This run uses the IHP SG13G2 PDK with a modified .lib file. The gates' delay, capacitance and power values were changed, so the results differ from those of the original IHP SG13G2. The other PDK files (.lef, .gds, wire RC) are unchanged.

File: config.mk
export PLATFORM = ihp-sg13g2
export DESIGN_NAME = hqc_rsdecod_seq
export DESIGN_NICKNAME = d
export VERILOG_FILES = /design/src/rtl/hqc_rsdecod_pkg.sv /design/src/rtl/hqc_rsdecod_watchdog.sv /design/src/rtl/hqc_rsdecod_seq.sv
export SDC_FILE = /design/constraint.sdc
export NUM_CORES = 1
export LEC_CHECK = 0
export ABC_AREA = 1
export ABC_CLOCK_PERIOD_IN_PS = 2450
export CORE_MARGIN = 20
export CORE_UTILIZATION = 40
export CTS_CLUSTER_SIZE = 4
export DETAILED_ROUTE_END_ITERATION = 12
export DONT_BUFFER_PORTS = 1
export LIB_FILES = /design/modified/sg13g2_stdcell_typ_1p20V_25C.lib
export PLACE_DENSITY_LB_ADDON = 0.12
export SLEW_MARGIN = 10
export SYNTH_ARGS = -nofsm -noshare
export SYNTH_HDL_FRONTEND = slang
export SYNTH_SLANG_ARGS = --single-unit
File: constraint.sdc
create_clock -name clk_i -period 2.45 [get_ports clk_i]
set_input_delay 0.1225 -clock clk_i [delete_from_list [all_inputs] [get_ports clk_i]]
set_output_delay 0.1225 -clock clk_i [all_outputs]
set_load 0.02 [all_outputs]
File: src/rtl/hqc_rsdecod_pkg.sv
// Purpose: shared types and parameter helpers for the HQC RS decoder sequencer.
// Latency: n/a (declarations only).
// Backpressure: n/a.
// Contents: state enum, correction-capacity / code-length selectors, watchdog width helper.
package hqc_rsdecod_pkg;

  typedef enum logic [2:0] {
    ST_IDLE,
    ST_SYND,
    ST_ELP,
    ST_ROOT,
    ST_EV,
    ST_CORR,
    ST_FIN
  } state_t;

  // RS correction capacity per security level.
  function automatic int delta_sel(input int sec);
    int r;
    case (sec)
      192:     r = 16;
      256:     r = 29;
      default: r = 15;
    endcase
    return r;
  endfunction

  // RS code length (symbols) per security level.
  function automatic int n1_sel(input int sec);
    int r;
    case (sec)
      192:     r = 56;
      256:     r = 90;
      default: r = 46;
    endcase
    return r;
  endfunction

  // Counter width able to hold the value 'timeout'; never narrower than 1 bit.
  function automatic int wd_width(input int timeout);
    int r;
    if (timeout < 1) r = 1;
    else             r = $clog2(timeout + 1);
    return r;
  endfunction

endpackage

File: src/rtl/hqc_rsdecod_watchdog.sv
// Purpose: per-stage cycle counter flagging when a stage has run LIMIT cycles.
// Latency: expired is combinational from the count register.
// Backpressure: none; saturates at LIMIT until cleared.
// Ports: clk, rst (sync, active-high), clr, en, load/load_val, expired.
module hqc_rsdecod_watchdog #(
  parameter int W     = 10,
  parameter int LIMIT = 1023
) (
  input  logic         clk,
  input  logic         rst,
  input  logic         clr,
  input  logic         en,
  input  logic         load,
  input  logic [W-1:0] load_val,
  output logic         expired
);

  localparam logic [W-1:0] LIM = W'(LIMIT);

  logic [W-1:0] cnt;

  assign expired = (cnt == LIM);

  always_ff @(posedge clk) begin
    if (rst || clr) begin
      cnt <= '0;
    end else if (load) begin
      cnt <= load_val;
    end else if (en && !expired) begin
      cnt <= cnt + 1'b1;
    end
  end

endmodule

File: src/rtl/hqc_rsdecod_seq.sv
// Purpose: sequences syndrome/ELP/root/error-value/correction stages for one codeword per start.
// Latency: sum of stage latencies + 6 cycles; done pulses the cycle after the last valid or expiry.
// Backpressure: start_i accepted only in IDLE, otherwise dropped; no queueing.
// Ports: clk_i/rst_i; start_i -> busy_o/done_o/fail_o/timeout_o/err_cnt_o;
//        *_start_o launch pulses, *_valid_i completions, synd_zero_i/deg_sigma_i/root_cnt_i stage results.
module hqc_rsdecod_seq
  import hqc_rsdecod_pkg::*;
#(
  parameter int PARAM_SECURITY = 128,
  parameter int PARAM_DELTA    = delta_sel(PARAM_SECURITY),
  parameter bit CONST_TIME     = 1'b1,
  parameter int TIMEOUT        = 1023
) (
  input  logic       clk_i,
  input  logic       rst_i,
  input  logic       start_i,
  output logic       busy_o,
  output logic       done_o,
  output logic       fail_o,
  output logic       timeout_o,
  output logic [7:0] err_cnt_o,
  output logic       synd_start_o,
  output logic       elp_start_o,
  output logic       root_start_o,
  output logic       ev_start_o,
  output logic       corr_start_o,
  input  logic       synd_valid_i,
  input  logic       elp_valid_i,
  input  logic       root_valid_i,
  input  logic       ev_valid_i,
  input  logic       corr_valid_i,
  input  logic       synd_zero_i,
  input  logic [7:0] deg_sigma_i,
  input  logic [7:0] root_cnt_i
);

  localparam int         WD_W    = wd_width(TIMEOUT);
  localparam logic [7:0] DELTA_B = 8'(PARAM_DELTA);

  state_t     state;
  logic       zero_r;
  logic [7:0] deg_r;
  logic       fail_r;

  logic       in_stage;
  logic       stage_vld;
  logic       to_fin;
  logic       zero_nxt;
  logic [7:0] deg_nxt;
  logic       fail_nxt;
  logic       expired;

  assign in_stage = (state != ST_IDLE) && (state != ST_FIN);

  // Only the current stage's valid matters; everything computed here is
  // committed solely on that valid, so stray values elsewhere are harmless.
  always_comb begin
    stage_vld = 1'b0;
    to_fin    = 1'b0;
    zero_nxt  = zero_r;
    deg_nxt   = deg_r;
    fail_nxt  = fail_r;
    case (state)
      ST_SYND: begin
        stage_vld = synd_valid_i;
        zero_nxt  = synd_zero_i;
        to_fin    = !CONST_TIME && synd_zero_i;
      end
      ST_ELP: begin
        stage_vld = elp_valid_i;
        deg_nxt   = deg_sigma_i;
        // Too many errors to correct, or an empty locator despite nonzero syndromes.
        fail_nxt  = fail_r || (deg_sigma_i > DELTA_B) ||
                    ((deg_sigma_i == 8'd0) && !zero_r);
      end
      ST_ROOT: begin
        stage_vld = root_valid_i;
        fail_nxt  = fail_r || (root_cnt_i != deg_r);
        to_fin    = !CONST_TIME && fail_nxt;
      end
      ST_EV: begin
        stage_vld = ev_valid_i;
      end
      ST_CORR: begin
        stage_vld = corr_valid_i;
        to_fin    = 1'b1;
      end
      default: ;
    endcase
  end

  // Cleared whenever the state is about to change (or is not a stage),
  // so the count is zero in every stage entry cycle.
  hqc_rsdecod_watchdog #(
    .W     (WD_W),
    .LIMIT (TIMEOUT)
  ) u_wd (
    .clk      (clk_i),
    .rst      (rst_i),
    .clr      (!in_stage || stage_vld || expired),
    .en       (in_stage),
    .load     (1'b0),
    .load_val ({WD_W{1'b0}}),
    .expired  (expired)
  );

  always_ff @(posedge clk_i) begin
    if (rst_i) begin
      state        <= ST_IDLE;
      zero_r       <= 1'b0;
      deg_r        <= '0;
      fail_r       <= 1'b0;
      busy_o       <= 1'b0;
      done_o       <= 1'b0;
      fail_o       <= 1'b0;
      timeout_o    <= 1'b0;
      err_cnt_o    <= '0;
      synd_start_o <= 1'b0;
      elp_start_o  <= 1'b0;
      root_start_o <= 1'b0;
      ev_start_o   <= 1'b0;
      corr_start_o <= 1'b0;
    end else begin
      synd_start_o <= 1'b0;
      elp_start_o  <= 1'b0;
      root_start_o <= 1'b0;
      ev_start_o   <= 1'b0;
      corr_start_o <= 1'b0;
      done_o       <= 1'b0;
      case (state)
        ST_IDLE: begin
          if (start_i) begin
            state        <= ST_SYND;
            synd_start_o <= 1'b1;
            busy_o       <= 1'b1;
            fail_o       <= 1'b0;
            timeout_o    <= 1'b0;
            err_cnt_o    <= '0;
            zero_r       <= 1'b0;
            deg_r        <= '0;
            fail_r       <= 1'b0;
          end
        end
        ST_FIN: begin
          state <= ST_IDLE;
        end
        default: begin
          // A valid in the expiry cycle takes priority over the watchdog.
          if (stage_vld) begin
            zero_r <= zero_nxt;
            deg_r  <= deg_nxt;
            fail_r <= fail_nxt;
            if (to_fin) begin
              state     <= ST_FIN;
              done_o    <= 1'b1;
              busy_o    <= 1'b0;
              fail_o    <= fail_nxt;
              err_cnt_o <= (fail_nxt || zero_nxt) ? 8'd0 : deg_nxt;
            end else begin
              case (state)
                ST_SYND: begin state <= ST_ELP;  elp_start_o  <= 1'b1; end
                ST_ELP:  begin state <= ST_ROOT; root_start_o <= 1'b1; end
                ST_ROOT: begin state <= ST_EV;   ev_start_o   <= 1'b1; end
                ST_EV:   begin state <= ST_CORR; corr_start_o <= 1'b1; end
                default: ;
              endcase
            end
          end else if (expired) begin
            state     <= ST_FIN;
            done_o    <= 1'b1;
            busy_o    <= 1'b0;
            timeout_o <= 1'b1;
            fail_o    <= 1'b1;
            err_cnt_o <= '0;
          end
        end
      endcase
    end
  end

endmodule

File: ihp-sg13g2_excerpts/config.mk
# Excerpt of ihp-sg13g2/config.mk
# The design's config.mk overrides what is set with ?=.
export DONT_USE_CELLS += \
sg13g2_lgcp_1 \
sg13g2_sighold \
sg13g2_slgcp_1 \
sg13g2_dfrbp_2
export IO_PLACER_V ?= Metal2
export IO_PLACER_H ?= Metal3
export CORE_MARGIN ?= 17.5
export PLACE_DENSITY ?= 0.65
export MIN_ROUTING_LAYER    ?= Metal2
export MAX_ROUTING_LAYER    ?= Metal5
File: ihp-sg13g2_excerpts/tech.lef
# Excerpt of ihp-sg13g2/lef/sg13g2_tech.lef
LAYER Metal1
  TYPE ROUTING ;
  DIRECTION HORIZONTAL ;
  PITCH 0.42 ;
  WIDTH 0.16 ;
END Metal1
LAYER Metal2
  TYPE ROUTING ;
  DIRECTION VERTICAL ;
  PITCH 0.48 ;
  WIDTH 0.20 ;
END Metal2
LAYER Metal3
  TYPE ROUTING ;
  DIRECTION HORIZONTAL ;
  PITCH 0.42 ;
  WIDTH 0.20 ;
END Metal3
LAYER Metal4
  TYPE ROUTING ;
  DIRECTION VERTICAL ;
  PITCH 0.48 ;
  WIDTH 0.20 ;
END Metal4
LAYER Metal5
  TYPE ROUTING ;
  DIRECTION HORIZONTAL ;
  PITCH 0.42 ;
  WIDTH 0.20 ;
END Metal5
# Excerpt of ihp-sg13g2/lef/sg13g2_stdcell.lef
SITE CoreSite
  CLASS CORE ;
  SIZE 0.48 BY 3.78 ;
END CoreSite
File: ihp-sg13g2_excerpts/setRC.tcl
# Excerpt of ihp-sg13g2/setRC.tcl
# Resistance in kohm and capacitance in pF, per um of wire. Final timing uses extracted values instead.
set_layer_rc -layer Metal2 -resistance 2.53519E-03 -capacitance 1.69121E-04
set_layer_rc -layer Metal3 -resistance 1.54329E-03 -capacitance 1.82832E-04
set_layer_rc -layer Metal4 -resistance 6.31424E-04 -capacitance 1.66454E-04
set_layer_rc -layer Metal5 -resistance 6.84051E-04 -capacitance 8.57431E-05
set_wire_rc -signal -resistance 2.07259E-03 -capacitance 1.73072E-04
set_wire_rc -clock -resistance 2.48603E-03 -capacitance 1.44812E-04
File: ihp-sg13g2_excerpts/modified/cells.lib
/* modified .lib: these are not the original PDK's values */
/* Excerpt of the modified library that the flow read. Cells: for some kinds of gate, the type with
   the most total area after synthesis (run 1). It also covers part of the worst setup path after
   synthesis (run 1). Some of that path's arcs have their delay table, with only the index points
   near the path's slews and loads. The other tables are samples, cut to their first index points.
   Other cells, attributes and tables are omitted. */
/* /design/modified/sg13g2_stdcell_typ_1p20V_25C.lib (modified) */
library (sg13g2_stdcell_typ_1p20V_25C) {
  delay_model : table_lookup;
  capacitive_load_unit (1,pf);
  leakage_power_unit : "1pW";
  time_unit : "1ns";
  voltage_unit : "1V";
  nom_voltage : 1.2;
  power_lut_template (POWER_7x7ds1) {
    variable_1 : input_transition_time;
    variable_2 : total_output_net_capacitance;
  }
  lu_table_template (TIMING_DELAY_7x7ds1) {
    variable_1 : input_net_transition;
    variable_2 : total_output_net_capacitance;
  }
  power_lut_template (passive_POWER_7x1ds1) {
    variable_1 : input_transition_time;
  }
  cell (sg13g2_a21oi_1) {
    area : 9.072;
    cell_leakage_power : 103.029;
    pin (Y) {
      direction : "output";
      function : "!((A1*A2)+B1)";
      timing () {
        related_pin : "A1";
        timing_sense : negative_unate;
        timing_type : combinational;
        cell_rise (TIMING_DELAY_7x7ds1) {
          index_1 ("0.0186, 0.0966, 0.174");
          index_2 ("0.001, 0.0234, 0.039");
          values ( \
            "0.0445647, 0.169768, 0.255299", \
            "0.0690154, 0.200604, 0.286538", \
            "0.0823998, 0.226529, 0.313557" \
          );
        }
      }
    }
    pin (A1) {
      direction : "input";
      capacitance : 0.00397837;
    }
    pin (A2) {
      direction : "input";
      capacitance : 0.00402533;
    }
    pin (B1) {
      direction : "input";
      capacitance : 0.00379934;
    }
  }
  cell (sg13g2_and2_1) {
    area : 9.072;
    cell_leakage_power : 75.6855;
    pin (X) {
      direction : "output";
      function : "(A*B)";
      timing () {
        related_pin : "A";
        timing_sense : positive_unate;
        timing_type : combinational;
        cell_fall (TIMING_DELAY_7x7ds1) {
          index_1 ("0.0186, 0.0966");
          index_2 ("0.001, 0.0234");
          values ( \
            "0.0377749, 0.0752397", \
            "0.0602581, 0.0986568" \
          );
        }
      }
      internal_power () {
        related_pin : "B";
        rise_power (POWER_7x7ds1) {
          index_1 ("0.0186, 0.0966, 0.174");
          index_2 ("0.001, 0.0234");
          values ( \
            "0.0061981, 0.00651733", \
            "0.00600255, 0.00628832", \
            "0.00596693, 0.00620514" \
          );
        }
      }
    }
    pin (A) {
      direction : "input";
      capacitance : 0.00256799;
    }
    pin (B) {
      direction : "input";
      capacitance : 0.00256148;
    }
  }
  cell (sg13g2_and2_2) {
    area : 10.8864;
    pin (X) {
      direction : "output";
      function : "(A*B)";
      timing () {
        related_pin : "A";
        timing_sense : positive_unate;
        timing_type : combinational;
        cell_fall (TIMING_DELAY_7x7ds1) {
          index_1 ("0.0186, 0.0966, 0.174");
          index_2 ("0.001, 0.0468");
          values ( \
            "0.0467125, 0.0896433", \
            "0.0722742, 0.115912", \
            "0.0898115, 0.134818" \
          );
        }
      }
    }
    pin (A) {
      direction : "input";
      capacitance : 0.00256403;
    }
    pin (B) {
      direction : "input";
      capacitance : 0.00257875;
    }
  }
  cell (sg13g2_buf_8) {
    area : 23.5872;
    cell_leakage_power : 422.541;
    pin (X) {
      direction : "output";
      function : "A";
      timing () {
        related_pin : "A";
        timing_sense : positive_unate;
        timing_type : combinational;
        cell_rise (TIMING_DELAY_7x7ds1) {
          index_1 ("0.0186, 0.0966");
          index_2 ("0.001, 0.1872");
          values ( \
            "0.0446963, 0.102969", \
            "0.0749428, 0.134156" \
          );
        }
      }
    }
    pin (A) {
      direction : "input";
      capacitance : 0.00882275;
    }
  }
  cell (sg13g2_dfrbpq_1) {
    area : 48.9888;
    cell_leakage_power : 342.046;
    pin (Q) {
      direction : "output";
      function : "IQ";
      timing () {
        related_pin : "CLK";
        timing_sense : non_unate;
        timing_type : rising_edge;
        cell_rise (TIMING_DELAY_7x7ds1) {
          index_1 ("0.0186, 0.0966");
          index_2 ("0.001, 0.0234, 0.039");
          values ( \
            "0.131302, 0.186107, 0.222492", \
            "0.162862, 0.21815, 0.254633" \
          );
        }
      }
    }
    pin (CLK) {
      direction : "input";
      capacitance : 0.00296356;
      internal_power () {
        rise_power (passive_POWER_7x1ds1) {
          index_1 ("0.0186, 0.0966");
          values ( \
            "0.0101631, 0.00980766" \
          );
        }
      }
    }
    pin (D) {
      direction : "input";
      capacitance : 0.00151899;
    }
    pin (RESET_B) {
      direction : "input";
      capacitance : 0.00544273;
    }
    ff (IQ,IQN) {
      clear : "RESET_B'";
      clocked_on : "CLK";
      next_state : "D";
    }
  }
  cell (sg13g2_inv_1) {
    area : 5.4432;
    cell_leakage_power : 33.3917;
    pin (Y) {
      direction : "output";
      function : "!(A)";
    }
    pin (A) {
      direction : "input";
      capacitance : 0.00298215;
    }
  }
  cell (sg13g2_inv_4) {
    area : 10.8864;
    pin (Y) {
      direction : "output";
      function : "!(A)";
      timing () {
        related_pin : "A";
        timing_sense : negative_unate;
        timing_type : combinational;
        cell_fall (TIMING_DELAY_7x7ds1) {
          index_1 ("0.0186, 0.0966, 0.174");
          index_2 ("0.001, 0.0936");
          values ( \
            "0.0112226, 0.0497589", \
            "0.0220664, 0.0811971", \
            "0.0275544, 0.104623" \
          );
        }
      }
    }
    pin (A) {
      direction : "input";
      capacitance : 0.0116699;
    }
  }
  cell (sg13g2_mux2_1) {
    area : 18.144;
    cell_leakage_power : 231.559;
    pin (X) {
      direction : "output";
      function : "(!S*A0)+(S*A1)";
      timing () {
        related_pin : "A0";
        timing_sense : positive_unate;
        timing_type : combinational;
        cell_rise (TIMING_DELAY_7x7ds1) {
          index_1 ("0.0186, 0.0966, 0.174");
          index_2 ("0.001, 0.0234");
          values ( \
            "0.0575442, 0.108982", \
            "0.0834113, 0.135091", \
            "0.101014, 0.153344" \
          );
        }
      }
    }
    pin (A0) {
      direction : "input";
      capacitance : 0.00361472;
    }
    pin (A1) {
      direction : "input";
      capacitance : 0.00374999;
    }
    pin (S) {
      direction : "input";
      capacitance : 0.0065654;
    }
  }
  cell (sg13g2_nand2_1) {
    area : 7.2576;
    cell_leakage_power : 61.7467;
    pin (Y) {
      direction : "output";
      function : "!(A*B)";
      internal_power () {
        related_pin : "B";
        rise_power (POWER_7x7ds1) {
          index_1 ("0.0186, 0.0966, 0.174");
          index_2 ("0.001, 0.0234, 0.039");
          values ( \
            "0.00239769, 0.00257904, 0.0025487", \
            "0.00221017, 0.00241171, 0.0024181", \
            "0.00235317, 0.00233591, 0.00238152" \
          );
        }
      }
    }
    pin (A) {
      direction : "input";
      capacitance : 0.00383829;
    }
    pin (B) {
      direction : "input";
      capacitance : 0.0039609;
    }
  }
  cell (sg13g2_nand2_2) {
    area : 10.8864;
    pin (Y) {
      direction : "output";
      function : "!(A*B)";
      timing () {
        related_pin : "A";
        timing_sense : negative_unate;
        timing_type : combinational;
        cell_rise (TIMING_DELAY_7x7ds1) {
          index_1 ("0.0186, 0.0966, 0.174");
          index_2 ("0.001, 0.0468");
          values ( \
            "0.0179914, 0.0762899", \
            "0.0342953, 0.11383", \
            "0.0421729, 0.143407" \
          );
        }
      }
    }
    pin (A) {
      direction : "input";
      capacitance : 0.00743685;
    }
    pin (B) {
      direction : "input";
      capacitance : 0.00759846;
    }
  }
  cell (sg13g2_nor2_1) {
    area : 7.2576;
    cell_leakage_power : 45.6079;
    pin (Y) {
      direction : "output";
      function : "!(A+B)";
    }
    pin (A) {
      direction : "input";
      capacitance : 0.00334475;
    }
    pin (B) {
      direction : "input";
      capacitance : 0.00321097;
    }
  }
  cell (sg13g2_nor2_2) {
    area : 10.8864;
    pin (Y) {
      direction : "output";
      function : "!(A+B)";
      timing () {
        related_pin : "B";
        timing_sense : negative_unate;
        timing_type : combinational;
        cell_rise (TIMING_DELAY_7x7ds1) {
          index_1 ("0.0186, 0.0966, 0.174");
          index_2 ("0.001, 0.0234");
          values ( \
            "0.0335458, 0.107263", \
            "0.0557117, 0.143901", \
            "0.0671177, 0.174542" \
          );
        }
      }
    }
    pin (A) {
      direction : "input";
      capacitance : 0.00638365;
    }
    pin (B) {
      direction : "input";
      capacitance : 0.00616475;
    }
  }
  cell (sg13g2_o21ai_1) {
    area : 9.072;
    cell_leakage_power : 67.1192;
    pin (Y) {
      direction : "output";
      function : "!((A1+A2)*B1)";
      timing () {
        related_pin : "A1";
        timing_sense : negative_unate;
        timing_type : combinational;
        cell_rise (TIMING_DELAY_7x7ds1) {
          index_1 ("0.0186, 0.0966");
          index_2 ("0.001, 0.0234");
          values ( \
            "0.0568153, 0.190083", \
            "0.0810461, 0.217627" \
          );
        }
      }
    }
    pin (A1) {
      direction : "input";
      capacitance : 0.00455159;
    }
    pin (A2) {
      direction : "input";
      capacitance : 0.00450981;
    }
    pin (B1) {
      direction : "input";
      capacitance : 0.004333;
    }
  }
  cell (sg13g2_tiehi) {
    area : 7.2576;
    cell_leakage_power : 43.5496;
    pin (L_HI) {
      direction : "output";
      function : "1";
    }
  }
  cell (sg13g2_xnor2_1) {
    area : 14.5152;
    cell_leakage_power : 192.819;
    pin (Y) {
      direction : "output";
      function : "!(A^B)";
      timing () {
        related_pin : "A";
        timing_sense : non_unate;
        timing_type : combinational;
        cell_rise (TIMING_DELAY_7x7ds1) {
          index_1 ("0.0186, 0.0966, 0.174");
          index_2 ("0.001, 0.0234, 0.039");
          values ( \
            "0.056028, 0.192007, 0.284637", \
            "0.0843959, 0.22514, 0.318145", \
            "0.102019, 0.253758, 0.347566" \
          );
        }
      }
    }
    pin (A) {
      direction : "input";
      capacitance : 0.00522826;
    }
    pin (B) {
      direction : "input";
      capacitance : 0.00473213;
    }
  }
}
The following results are with the modified .lib, not the original.
Word-level counts from Yosys, hierarchy flattened
Index checks and enable logic that the tools add are counted.

Bits in registers: 40. Bits of input ports: 25. Output and inout port bits: 17. Word-level logic and storage cells: 103.

Add/subtract/negate cells: 1. Magnitude comparators: 1. Equality and inequality tests: 13. Muxes and demuxes: 43. Bitwise logic cells: 3. Reduce and logical (&&, ||, !) cells: 27.

Operators with widths (number): $mux W8 (7); $pmux W8 S2 (2); $mux W1 (21); $mux W3 (4); $pmux W1 S2 (6); $pmux W3 S4 (1); $add A10 B1 Y10 const B (1); $eq A10 B10 Y1 const B (1); $eq A3 B3 Y1 const B (3); $gt A8 B4 Y1 const B (1); $logic_not A8 Y1 (1); $ne A8 B1 Y1 const B (1); $ne A8 B8 Y1 (1); $reduce_and A4 Y1 (2); $logic_or A1 B1 Y1 (7); $eq A3 B2 Y1 const B (2); $pmux W3 S2 (1); $reduce_and A3 Y1 (2); $reduce_bool A3 Y1 (2); $pmux W1 S5 (1); $reduce_or A5 Y1 (1); $reduce_bool A2 Y1 (2); $reduce_bool A4 Y1 (1); $eq A3 B1 Y1 const B (1); 10 further kinds (16).

Logic depth before layout (Yosys ltp)
Gate-level depths: netlist (run 1).

Word-level depth: 9. Gate-level depth with buffers: 14. Gate-level depth less buffers: 13.

Modules after synthesis
Synthesis (run 1) repeated with hierarchy kept, for this count alone.

Cell total of the unflattened synthesis: 326. Area total of the unflattened synthesis: 4408.9 um2.

By module, submodules not included: hqc_rsdecod_seq (times used 1, cells an instance 227, area each 3155.1 um2); hqc_rsdecod_watchdog (times used 1, cells an instance 99, area each 1253.8 um2).

Worst setup path after synthesis (run 1)
OpenSTA, ideal clock, no wires.

Path type: flip-flop to flip-flop. Start point: register state[1]. End point: register err_cnt_o[0]. Library setup time: 0.096 ns. Data arrival time: 0.948 ns. Required time: 2.354 ns. Setup slack: 1.406 ns. Stages on the path, launching flop included: 15. Cell sequence: dfrbpq_1 inv_4 nor2_2 nand2_2 inv_4 nand2_1 and2_2 nand2_2 nand2_1 and2_1 nand2_2 buf_8 nand2_1 and2_1 and2_1.

Cells in the longest elaborated chain, start to end: 7. Elaborated cells between the ends (all ways): 22.

Ends and longest elaborated chain: from (decl) (RTL line hqc_rsdecod_seq.sv:40) `state_t state;`; from (signal assigned) (RTL line hqc_rsdecod_seq.sv:109) `state <= ST_IDLE;`; from (signal assigned) (RTL line hqc_rsdecod_seq.sv:133) `state <= ST_SYND;`; from (signal assigned) (RTL line hqc_rsdecod_seq.sv:145) `state <= ST_IDLE;`; $eq A3 B2 Y1 / $eq A3 B1 Y1 (equally long branches) (RTL line hqc_rsdecod_seq.sv:63) `case (state)`; $pmux W1 S2 / $mux W1 (equally long branches) (RTL line hqc_rsdecod_seq.sv:63); $logic_or A1 B1 Y1 (RTL line hqc_rsdecod_seq.sv:158) `err_cnt_o <= (fail_nxt || zero_nxt) ? 8'd0 : deg_nxt;`; $mux W8 (RTL line hqc_rsdecod_seq.sv:158); $mux W8 (RTL line hqc_rsdecod_seq.sv:153) `if (to_fin) begin`; $mux W8 (RTL line hqc_rsdecod_seq.sv:149) `if (stage_vld) begin`; $pmux W8 S2 (RTL line hqc_rsdecod_seq.sv:130) `case (state)`; to (signal assigned) (RTL line hqc_rsdecod_seq.sv:158); to (decl) (RTL line hqc_rsdecod_seq.sv:21) `output logic [7:0] err_cnt_o,`.

Parallel ways exist; a longest one is shown, timed or not. The select of a mux whose other input is x is not followed. A chain may end at the register's enable or synchronous reset.

Worst setup path after layout (run 1)
Start point: register state[0]. End point: register deg_r[5].

Cells in the longest elaborated chain, start to end: 4. Elaborated cells between the ends (all ways): 15.

Ends and longest elaborated chain: $eq A3 B3 Y1, or another cell as far along (RTL line hqc_rsdecod_seq.sv:63); $pmux W1 S5 / $mux W8 (equally long branches) (RTL line hqc_rsdecod_seq.sv:63); $reduce_bool A2 Y1 (no source line) / $mux W8 (equally long branches); $reduce_and A3 Y1 (no source line) / $pmux W8 S2 (equally long branches); to (signal assigned) (RTL line hqc_rsdecod_seq.sv:151) `deg_r <= deg_nxt;`; to (decl) (RTL line hqc_rsdecod_seq.sv:42) `logic [7:0] deg_r;`.

Parallel ways exist; a longest one is shown, timed or not. The select of a mux whose other input is x is not followed.

The excerpt's cells in the synthesized netlist (run 1)
Instances and area: dfrbpq_1 (number 40, total area 1959.6 um2); nand2_1 (number 71, total area 515.3 um2); and2_1 (number 32, total area 290.3 um2); a21oi_1 (number 19, total area 172.4 um2); inv_1 (number 31, total area 168.7 um2); nor2_1 (number 17, total area 123.4 um2); o21ai_1 (number 11, total area 99.8 um2); xnor2_1 (number 5, total area 72.6 um2); buf_8 (number 3, total area 70.8 um2); nand2_2 (number 4, total area 43.5 um2); inv_4 (number 3, total area 32.7 um2); nor2_2 (number 2, total area 21.8 um2); mux2_1 (number 1, total area 18.1 um2); and2_2 (number 1, total area 10.9 um2); tiehi (number 1, total area 7.3 um2); other types (16) (number 54, total area 576.9 um2); all cells (number 295, total area 4184.0 um2).

Slew, load and delay along the worst setup path after synthesis (run 1)
OpenSTA, ideal clock, no wires.

Path type: flip-flop to flip-flop. Launch clock arrival: 0.0000 ns.

Arc by arc: dfrbpq_1 (arc CLK -> Q, edge in and out rise -> rise, input transition 0.0000 ns, fanout 6, load 0.0359 pF, cell delay 0.2076 ns, output arrival 0.2076 ns); inv_4 (arc A -> Y, edge in and out rise -> fall, input transition 0.1287 ns, fanout 5, load 0.0193 pF, cell delay 0.0375 ns, output arrival 0.2451 ns); nor2_2 (arc B -> Y, edge in and out fall -> rise, input transition 0.0266 ns, fanout 3, load 0.0199 pF, cell delay 0.0991 ns, output arrival 0.3442 ns); nand2_2 (arc A -> Y, edge in and out rise -> fall, input transition 0.1110 ns, fanout 4, load 0.0213 pF, cell delay 0.0939 ns, output arrival 0.4381 ns); inv_4 (arc A -> Y, edge in and out fall -> rise, input transition 0.0768 ns, fanout 6, load 0.0253 pF, cell delay 0.0350 ns, output arrival 0.4730 ns); nand2_1 (arc A -> Y, edge in and out rise -> fall, input transition 0.0295 ns, fanout 1, load 0.0026 pF, cell delay 0.0353 ns, output arrival 0.5083 ns); and2_2 (arc A -> X, edge in and out fall -> fall, input transition 0.0260 ns, fanout 3, load 0.0136 pF, cell delay 0.0609 ns, output arrival 0.5692 ns); nand2_2 (arc B -> Y, edge in and out fall -> rise, input transition 0.0250 ns, fanout 5, load 0.0256 pF, cell delay 0.0552 ns, output arrival 0.6244 ns); nand2_1 (arc A -> Y, edge in and out rise -> fall, input transition 0.0577 ns, fanout 1, load 0.0026 pF, cell delay 0.0430 ns, output arrival 0.6674 ns); and2_1 (arc A -> X, edge in and out fall -> fall, input transition 0.0307 ns, fanout 1, load 0.0073 pF, cell delay 0.0518 ns, output arrival 0.7192 ns); nand2_2 (arc A -> Y, edge in and out fall -> rise, input transition 0.0236 ns, fanout 3, load 0.0189 pF, cell delay 0.0423 ns, output arrival 0.7615 ns); buf_8 (arc A -> X, edge in and out rise -> rise, input transition 0.0497 ns, fanout 10, load 0.0386 pF, cell delay 0.0686 ns, output arrival 0.8301 ns); nand2_1 (arc A -> Y, edge in and out rise -> fall, input transition 0.0271 ns, fanout 1, load 0.0026 pF, cell delay 0.0346 ns, output arrival 0.8647 ns); and2_1 (arc A -> X, edge in and out fall -> fall, input transition 0.0256 ns, fanout 1, load 0.0025 pF, cell delay 0.0423 ns, output arrival 0.9070 ns); and2_1 (arc B -> X, edge in and out fall -> fall, input transition 0.0142 ns, fanout 1, load 0.0015 pF, cell delay 0.0407 ns, output arrival 0.9477 ns).

Data arrival time: 0.9477 ns. Required time: 2.3538 ns. Setup slack: 1.4060 ns.

The following results are with the modified .lib, not the original.
==> results of run 1 <==
==> layer usage <==
layer   routed length (um)  global-route usage, %  vias up  part of all wire (%)
Metal2                3620                   12.6      805                    50
Metal3                3600                   9.18       14                    49
Metal4                  76                      0        0                   1.0
Metal1                   -                      -     1026                     -
Metal5                   0                      0        -                     0
==> synthesized netlist by cell type <==
library cell  number  share of area (%)
nand2_1           71                 12
dfrbpq_1          40                 47
and2_1            32                6.9
inv_1             31                4.0
a21oi_1           19                4.1
nor2_1            17                2.9
nand3_1           15                3.3
o21ai_1           11                2.4
nand4_1            6                1.6
nor3_2             6                2.3
buf_1              5               0.87
xnor2_1            5                1.7
and3_1             4                1.2
nand2_2            4                1.0
buf_8              3                1.7
inv_2              3               0.52
inv_4              3               0.78
nand2b_1           3               0.65
nor3_1             3               0.65
buf_2              2               0.43
nor2_2             2               0.52
a21o_1             1               0.30
a21oi_2            1               0.35
a22oi_1            1               0.26
and2_2             1               0.26
and3_2             1               0.30
and4_1             1               0.35
mux2_1             1               0.43
nor2b_1            1               0.22
nor4_2             1               0.52
tiehi              1               0.17
==> sequential cells by signal (all words and copies together) (netlist names), 3 cells and up <==
signal and count:
err_cnt_o 8, state 3, u_wd.cnt 10, deg_r 8
==> report_power, final <==
| part | switching [mW] | internal [mW] |
|---|---|---|
| Clock | 0.146 | 0.115 |
| Combinational | 0.506 | 0.256 |
| Sequential | 0.0886 | 0.955 |
| Total | 0.741 | 1.33 |
==> critical path, stage by stage (launching register included) <==
cell and delay [ns]:
dfrbpq_1 0.24, nor2_2 0.12, nand2_2 0.10, inv_4 0.04
nand2_1 0.03, and2_2 0.08, nand2_2 0.10, inv_2 0.06
nand2_1 0.08, inv_1 0.06, buf_1 0.16, nand2_1 0.08
a21oi_1 0.08
==> cells in the final DEF (no fill, tap or decap) <==
cell type,n
inv_1,31
a22oi_1,1
nor4_2,1
o21ai_1,11
and2_1,32
nand4_1,6
and4_1,1
nand2_2,4
a21o_1,1
nor2b_1,1
nor3_2,6
a21oi_2,1
inv_4,3
dfrbpq_1,40
buf_4,9
mux2_1,1
nand2_1,71
xnor2_1,5
buf_1,8
and3_1,4
dlygate4sd3_1,2
nand3_1,15
inv_2,3
nor2_2,2
and2_2,1
nor3_1,3
and3_2,1
nand2b_1,3
a21oi_1,19
nor2_1,17
tiehi,40
==> path summary, 6_finish.rpt <==
kind	startpoint	to	cells past startpoint
min	rst_i	u_wd.cnt[6]	2
min reg2reg	u_wd.cnt[0]	u_wd.cnt[0]	1
max reg2reg	state[0]	deg_r[5]	12
max	state[0]	deg_r[5]	12
==> through the flow <==
step	hold slack (ns)	util [%]	setup WS (ns)	total power [mW]
after detailed placement	0.180	44.0	1.15	1.82
after CTS	0.000500	45.5	1.13	2.09
after floorplan	0.215	-	1.41	1.72
after global routing	0.0755	45.6	0.995	2.22
final	0.0824	45.6	1.11	2.07
after global placement	0.180	44.0	1.18	1.82
==> cell families (layout without fill, tap and decap cells) <==
family                    Yosys count  in the layout  share of synthesized area, %
AOI/OAI and AO/OA                  33             33                          7.41
xor gates and xnor gates            5              5                          1.73
buffers and inverters              47             56                          8.33
DFF                                40             40                          46.8
muxes                               1              1                         0.434
other                               1             40                         0.173
and+or+nand+nor                   168            168                          35.1
==> final cells by class <==
class | instances | area, um^2
repair buffers | 10 | 90.7
tie cells | 40 | 290
inverters | 37 | 223
flip-flops and latches | 40 | 1960
fillers | 629 | 5440
clock buffers | 9 | 131
multi-input cells | 207 | 1870
==> impl_metrics.env, run 1 <==
export IMPL_start_util_pct=41.8
export IMPL_min_period_ns=1.34
export IMPL_grt_max_degree=15
export IMPL_ys_warn_count=1
export IMPL_wl_per_cell_um=21.3
export IMPL_grt_pass1_vias=1955
export IMPL_required_ns=2.52
export IMPL_critPathArrivalTime_ns=1.41
export IMPL_viasPerCell=5.38
export IMPL_boundaryPins=42
export IMPL_cts_setup_buffers=0
export IMPL_dpl_cell_area_um2=4400
export IMPL_grtUsageTotal_pct=5.35
export IMPL_die_y_um=142
export IMPL_cts_hold_buf=1
export IMPL_dp_final_hpwl_um=5840
export IMPL_cp_max_fo=8
export IMPL_grt_pass1_wl_um=11700
export IMPL_leakagePower_nw=259
export IMPL_fin_nets=370
export IMPL_ys_types=31
export IMPL_skew_ns=0.00268
export IMPL_numPortBuffers=0
export IMPL_avgSynthCellArea_um2=14.2
export IMPL_core_region_area_um2=10000
export IMPL_cts_resized=0
export IMPL_syn_inst=295
export IMPL_final_cells=343
export IMPL_setup_viol_count_final=0
export IMPL_die_width_um=142
export IMPL_cp_end_kind="register"
export IMPL_status="finished with violations"
export IMPL_clk_latency_ns=0.18
export IMPL_drc_errors=0
export IMPL_vias=1845
export IMPL_clockBufferDepth=2
export IMPL_drt_iter0_markers=78
export IMPL_rows=26
export IMPL_max_freq_mhz=746
export IMPL_drv_slew=0
export IMPL_worst_pin_slew_ns=0.239
export IMPL_cts_buffers=9
export IMPL_ir_drop_uv=5040
export IMPL_max_slew_margin_rel_pct=90.5
export IMPL_fin_tns_setup_ns=0
export IMPL_post_route_period_util_pct=54.7
export IMPL_setup_worst_path_class="register to register"
export IMPL_antenna_diode_count=0
export IMPL_stdcell_area_um2=4560
export IMPL_root_buffer="buf_4"
export IMPL_maxCapViolCount=0
export IMPL_ys_seq_area_share_pct=46.8
export IMPL_ant_nets=0
export IMPL_violations="max-fanout violations"
export IMPL_clk_pin_slew_ns=0.03
export IMPL_drt_pass1_iterations=4
export IMPL_antenna_found_initial=0
export IMPL_hold_viol=0
export IMPL_layout_drive_gt1_share_pct=9.04
export IMPL_p_per_area_nw_per_um2=453
export IMPL_synthToLayoutAreaGrowth_pct=9.06
export IMPL_cts_sinks=40
export IMPL_dp_cells=332
export IMPL_n_tap_cell=0
export IMPL_rsz0062_at_grt="false"
export IMPL_wl_um=7300
export IMPL_cts_tree="done"
export IMPL_grt_ovfl_total=0
export IMPL_ff2ff_setup_slack_ns=1.11
export IMPL_htree_levels=3
export IMPL_critPathLaunchType="register"
export IMPL_syn_cell_area_um2=4180
export IMPL_synth_seq_cells=40
export IMPL_drv_fanout=1
export IMPL_place_gp_congestion=0.492
export IMPL_die_area_um2=20200
export IMPL_hold_path_class="primary input to register"
No activity file was read; power rests on OpenSTA's default activity.
==> run 2, diff against run 1 <==
--- a/config.mk
+++ b/config.mk
@@ -6,7 +6,7 @@
 export NUM_CORES = 1
 export LEC_CHECK = 0
 export ABC_AREA = 1
-export ABC_CLOCK_PERIOD_IN_PS = 2450
+export ABC_CLOCK_PERIOD_IN_PS = 1300
 export CORE_MARGIN = 20
 export CORE_UTILIZATION = 40
 export CTS_CLUSTER_SIZE = 4
==> constraint.sdc (replaced) <==
create_clock -name clk_i -period 1.3 [get_ports clk_i]
set_input_delay 0.065 -clock clk_i [delete_from_list [all_inputs] [get_ports clk_i]]
set_output_delay 0.065 -clock clk_i [all_outputs]
set_load 0.02 [all_outputs]
The following results are with the modified .lib, not the original.
==> run 2 against run 1 <==
- the run now ends clean
- setup slack lost 0.96 ns
- combinational power grew 94%
- final area grew 0.83%
- critical path type unchanged
- largest power group unchanged
- clock-buffer cell count is the same
- routed wire length grew 0.51%
==> impl_metrics.env, run 2 (synthesis results as in run 1) <==
export IMPL_hold_path_class="primary input to register"
export IMPL_wl_per_cell_um=21.1
export IMPL_largest_register_ffs=10
export IMPL_crit_top_cell="and2_1"
export IMPL_dp_final_hpwl_um=5830
export IMPL_crit_chain="inv_1, nor2_1, nand3_1, and2_2, nand2_2, nand2_1, and2_1, nand2_2, buf_2, nand2_1, and2_1, and2_1"
export IMPL_cts_setup_buffers=0
export IMPL_die_y_um=142
export IMPL_layout_commonest_cell="nand2_1"
export IMPL_post_layout_total_power_mw=3.95
export IMPL_synthToLayoutAreaGrowth_pct=9.97
export IMPL_fillers=637
export IMPL_p_sw_mw=1.41
export IMPL_setup_viol_count_final=0
export IMPL_clk_pin_slew_ns=0.03
export IMPL_cts_tree="done"
export IMPL_wl_um=7340
export IMPL_die_area_um2=20200
export IMPL_hold_depth=2
export IMPL_cp_end_kind="register"
export IMPL_critPathLaunchType="register"
export IMPL_r2r_worst_path_cells=12
export IMPL_drv_slew=0
export IMPL_reg_top3="u_wd.cnt x10, deg_r x8, err_cnt_o x8"
export IMPL_worst_pin_slew_ns=0.229
export IMPL_grt_pass1_wl_um=11700
export IMPL_drt_pass1_iterations=4
export IMPL_rsz0062_at_grt="false"
export IMPL_cp_max_fo=7
export IMPL_drv_fanout=0
export IMPL_critical_path_slowest_cell="dfrbpq_2"
export IMPL_setup_worst_path_class="register to register"
export IMPL_hold_viol=0
export IMPL_min_period_ns=1.15
export IMPL_fin_nets=375
export IMPL_core_region_area_um2=10000
export IMPL_htree_levels=3
export IMPL_rows=26
export IMPL_post_route_period_util_pct=88.6
export IMPL_grtUsageTotal_pct=5.32
export IMPL_boundaryPins=42
export IMPL_slowest_delay_ns=0.20
export IMPL_numPortBuffers=0
export IMPL_status="finished clean"
export IMPL_root_buffer="buf_4"
export IMPL_fin_util_pct=46.0
export IMPL_layout_drive_gt1_share_pct=10.6
export IMPL_p_per_area_nw_per_um2=859
export IMPL_grt_ovfl_total=0
export IMPL_place_gp_congestion=0.490
export IMPL_crit_family="simple AND/OR/NAND/NOR gates"
export IMPL_switching_share_pct=35.8
export IMPL_drc_errors=0
export IMPL_ir_drop_uv=11900
export IMPL_p_int_mw=2.54
export IMPL_viasPerCell=5.29
export IMPL_comb_power_share_pct=37.4
export IMPL_cp_depth=12
export IMPL_max_freq_mhz=868
export IMPL_p_seq_share_pct=50.1
export IMPL_drt_iter0_markers=88
export IMPL_grt_max_degree=15
export IMPL_antenna_diode_count=0
export IMPL_cts_buffers=9
export IMPL_max_slew_margin_rel_pct=90.9
export IMPL_fin_tns_setup_ns=0
export IMPL_skew_ns=0.00679
export IMPL_clkPwrFrac_pct=12.5
export IMPL_antenna_found_initial=0
export IMPL_final_cell_mix="nand2_1 (71), tiehi (40), dfrbpq_1 (37)"
export IMPL_maxCapViolCount=0
export IMPL_required_ns=1.39
export IMPL_critPathArrivalTime_ns=1.24
export IMPL_vias=1841
export IMPL_start_util_pct=41.8
export IMPL_clk_latency_ns=0.18
export IMPL_leakagePower_nw=256
export IMPL_clockBufferDepth=2
export IMPL_largest_register="u_wd.cnt"
export IMPL_grt_pass1_vias=1973
export IMPL_ant_nets=0
export IMPL_crit_buf_inv=2
export IMPL_cts_sinks=40
export IMPL_n_tap_cell=0
export IMPL_die_width_um=142
## run 2: changes by cell type in the layout (fill, tap and decap cells not counted), sizes merged
cell         delta
dlygate4sd3     -1
buf             +6
## run 2: worst reg2reg max path: stages, from the launching register on
cell and delay (ns):
dfrbpq_2 0.20, inv_1 0.07, nor2_1 0.14, nand3_1 0.09, and2_2 0.08, nand2_2 0.07, nand2_1 0.05, and2_1 0.05
nand2_2 0.06, buf_2 0.11, nand2_1 0.05, and2_1 0.05, and2_1 0.04
## run 2: final timing paths
check               from            to  slack [ns]
max             state[0]  err_cnt_o[1]        0.15
min                rst_i   u_wd.cnt[6]        0.03
max reg2reg     state[0]  err_cnt_o[1]        0.15
min reg2reg  u_wd.cnt[0]   u_wd.cnt[0]        0.23
## run 2: layout make-up
class | count | area (um^2) | share of cell area [%]
timing repair buffer | 15 | 123 | 2.68
clock buffer | 9 | 131 | 2.84
multi-input combinational | 207 | 1870 | 40.6
tie | 40 | 290 | 6.31
sequential | 40 | 1970 | 42.7
inverter | 37 | 223 | 4.85
## run 2: timing repair
action / 4_1_cts / 5_1_grt
endpoints found under the setup margin: 0 / 11
hold buffers: 1 / 0
hold endpoints to repair: 14 / 0
gates resized for setup: 0 / 3
## run 2: layer usage
metal	vias to the layer above	GRT usage, %	wire (um)
Metal4	0	0	82
Metal2	788	12.6	3700
Metal1	1035	-	-
Metal3	18	9.04	3560
Metal5	-	0	0
## run 2: power groups by stage
stage | logic [mW] | clock network [mW] | registers [mW]
floorplan | 1.29 | 0 | 1.95
global placement | 1.48 | 0 | 1.99
detailed placement | 1.48 | 0 | 2.00
CTS | 1.50 | 0.517 | 1.98
global route | 1.67 | 0.566 | 2.00
finish | 1.48 | 0.495 | 1.98
## run 2: metrics by stage
stage          cell area [um^2]  hold WS, ns  setup slack [ns]  cells
3_3_place_gp               4430        0.123             0.119    336
6_report                   4600       0.0268             0.148    348
5_1_grt                    4600       0.0154            0.0366    348
3_5_place_dp               4430        0.121            0.0843    336
4_1_cts                    4580       0.0246            0.0660    346
2_1_floorplan              4470        0.215             0.256    334
==> run 3, diff against run 2 <==
--- a/config.mk
+++ b/config.mk
@@ -8,12 +8,12 @@
 export ABC_AREA = 1
 export ABC_CLOCK_PERIOD_IN_PS = 1300
 export CORE_MARGIN = 20
-export CORE_UTILIZATION = 40
+export CORE_UTILIZATION = 39
 export CTS_CLUSTER_SIZE = 4
 export DETAILED_ROUTE_END_ITERATION = 12
 export DONT_BUFFER_PORTS = 1
 export LIB_FILES = /design/modified/sg13g2_stdcell_typ_1p20V_25C.lib
-export PLACE_DENSITY_LB_ADDON = 0.12
+export PLACE_DENSITY = 0.63
 export SLEW_MARGIN = 10
 export SYNTH_ARGS = -nofsm -noshare
 export SYNTH_HDL_FRONTEND = slang
The following results are with the modified .lib, not the original.
==> run 3 against run 2 <==
- die area grew 1.8%
- critical path depth is the same
- global-route usage is essentially flat
- setup slack lost 0.027 ns
- first-iteration DRC count grew 16%
- cell count shrank 0.29%
- largest cell class unchanged
- final area shrank 0.16%
- highest routed layer unchanged
- non-clock buffer count shrank 1
- routed wire length grew 2.5%
==> impl_metrics.env, run 3 (synthesis results as in run 1) <==
export IMPL_die_width_um=144
export IMPL_rsz0062_at_grt="false"
export IMPL_critical_path_slowest_cell="dfrbpq_1"
export IMPL_hold_viol=0
export IMPL_antenna_found_initial=0
export IMPL_hold_path_class="primary input to register"
export IMPL_wl_per_cell_um=21.7
export IMPL_grt_pass1_wl_um=11700
export IMPL_cts_tree="done"
export IMPL_grtUsageTotal_pct=5.36
export IMPL_place_gp_congestion=0.471
export IMPL_min_period_ns=1.18
export IMPL_leakagePower_nw=267
export IMPL_cp_end_kind="register"
export IMPL_dp_final_hpwl_um=6140
export IMPL_cp_max_fo=8
export IMPL_synthToLayoutAreaGrowth_pct=9.80
export IMPL_antenna_diode_count=0
export IMPL_required_ns=1.37
export IMPL_grt_pass1_vias=1865
export IMPL_drc_errors=0
export IMPL_max_freq_mhz=848
export IMPL_wl_metal4_um=220
export IMPL_skew_ns=0.00266
export IMPL_final_cell_mix="nand2_1 (71), tiehi (40), dfrbpq_1 (38)"
export IMPL_route_metal3_wl_um=3120
export IMPL_dp_cells=335
export IMPL_post_route_period_util_pct=90.7
export IMPL_cts_buffers=9
export IMPL_ir_drop_uv=15600
export IMPL_crit_chain="inv_2, nand2_2, inv_4, nand2_1, and2_2, nand2_2, inv_2, nand2_1, inv_1, buf_1, nand2_1, a21oi_1"
export IMPL_drt_pass1_iterations=4
export IMPL_root_buffer="buf_4"
export IMPL_viasPerCell=5.40
export IMPL_status="finished clean"
export IMPL_largest_register_ffs=10
export IMPL_fin_tns_setup_ns=0
export IMPL_clockBufferDepth=2
export IMPL_setup_worst_path_class="register to register"
export IMPL_ant_nets=0
export IMPL_wl_um=7520
export IMPL_crit_top_cell="nand2_1"
export IMPL_core_region_area_um2=10100
export IMPL_p_per_area_nw_per_um2=856
export IMPL_rows=26
export IMPL_vias=1874
export IMPL_grt_ovfl_total=0
export IMPL_start_util_pct=41.3
export IMPL_setup_viol_count_final=0
export IMPL_n_tap_cell=0
export IMPL_grt_max_degree=15
export IMPL_drv_fanout=0
export IMPL_wl_metal2_um=4180
export IMPL_layout_commonest_cell="nand2_1"
export IMPL_critPathLaunchType="register"
export IMPL_max_slew_margin_rel_pct=90.6
export IMPL_slowest_delay_ns=0.25
export IMPL_worst_pin_slew_ns=0.234
export IMPL_layout_drive_gt1_share_pct=10.4
export IMPL_drv_slew=0
export IMPL_die_y_um=144
export IMPL_die_area_um2=20600
export IMPL_largest_register="u_wd.cnt"
export IMPL_reg_top3="u_wd.cnt x10, deg_r x8, err_cnt_o x8"
export IMPL_critPathArrivalTime_ns=1.25
export IMPL_cts_sinks=40
export IMPL_clk_latency_ns=0.17
export IMPL_htree_levels=3
export IMPL_clk_pin_slew_ns=0.03
export IMPL_maxCapViolCount=0
export IMPL_cts_setup_buffers=0
export IMPL_boundaryPins=42
export IMPL_numPortBuffers=0
export IMPL_fin_nets=374
export IMPL_final_cells=347
export IMPL_drt_iter0_markers=102
export IMPL_whs_ns=0.0314
export IMPL_highest_layer="Metal4"
## run 3: path summary, 6_finish.rpt
kind | start | endpoint | slack (ns) | depth (start not counted)
worst max-delay path | state[2] | zero_r | 0.12 | 12
worst min-delay path | rst_i | u_wd.cnt[6] | 0.03 | 2
worst max register to register | state[2] | zero_r | 0.12 | 12
worst min register to register | u_wd.cnt[0] | u_wd.cnt[0] | 0.23 | 1
## run 3: worst max-delay path, delay by kind of cell (launching register included)
kind | cells | cell delay [ns]
simple gates | 6 | 0.38
buf+inv | 5 | 0.38
compound gates | 1 | 0.06
flops | 1 | 0.25
## run 3: through the flow
step	worst slack, ns	power, mW	utilization [%]	cell area, um^2
2_1_floorplan	0.256	3.24	-	4470
3_3_place_gp	0.129	3.43	43.6	4430
3_5_place_dp	0.103	3.46	43.6	4430
4_1_cts	0.0942	3.97	45.1	4570
5_1_grt	0.0107	4.22	45.3	4590
6_report	0.121	3.93	45.3	4590
## run 3: timing repair
item | in CTS | in global routing
endpoints found under the hold margin | 14 | 0
hold buffers | 1 | 0
setup endpoints to repair | 0 | 12
resized for setup | 0 | 3
## run 3: layout make-up
class	count	area [um^2]
sequential	40	1960
inverter	37	223
multi-input combinational	207	1870
tie	40	290
clock buffer	9	131
fill	620	5550
timing repair buffer	14	114
## run 3: power by group
| group | internal [mW] | switching [mW] | total, mW |
|---|---|---|---|
| registers | 1.80 | 0.182 | 1.99 |
| clock network | 0.216 | 0.266 | 0.482 |
| logic | 0.505 | 0.959 | 1.46 |
## run 3: per-layer routing
layer / track usage (%) / up-vias
Metal5: 0 / -
Metal4: 0 / 0
Metal1: - / 1034
Metal2: 14.4 / 799
Metal3: 7.87 / 41
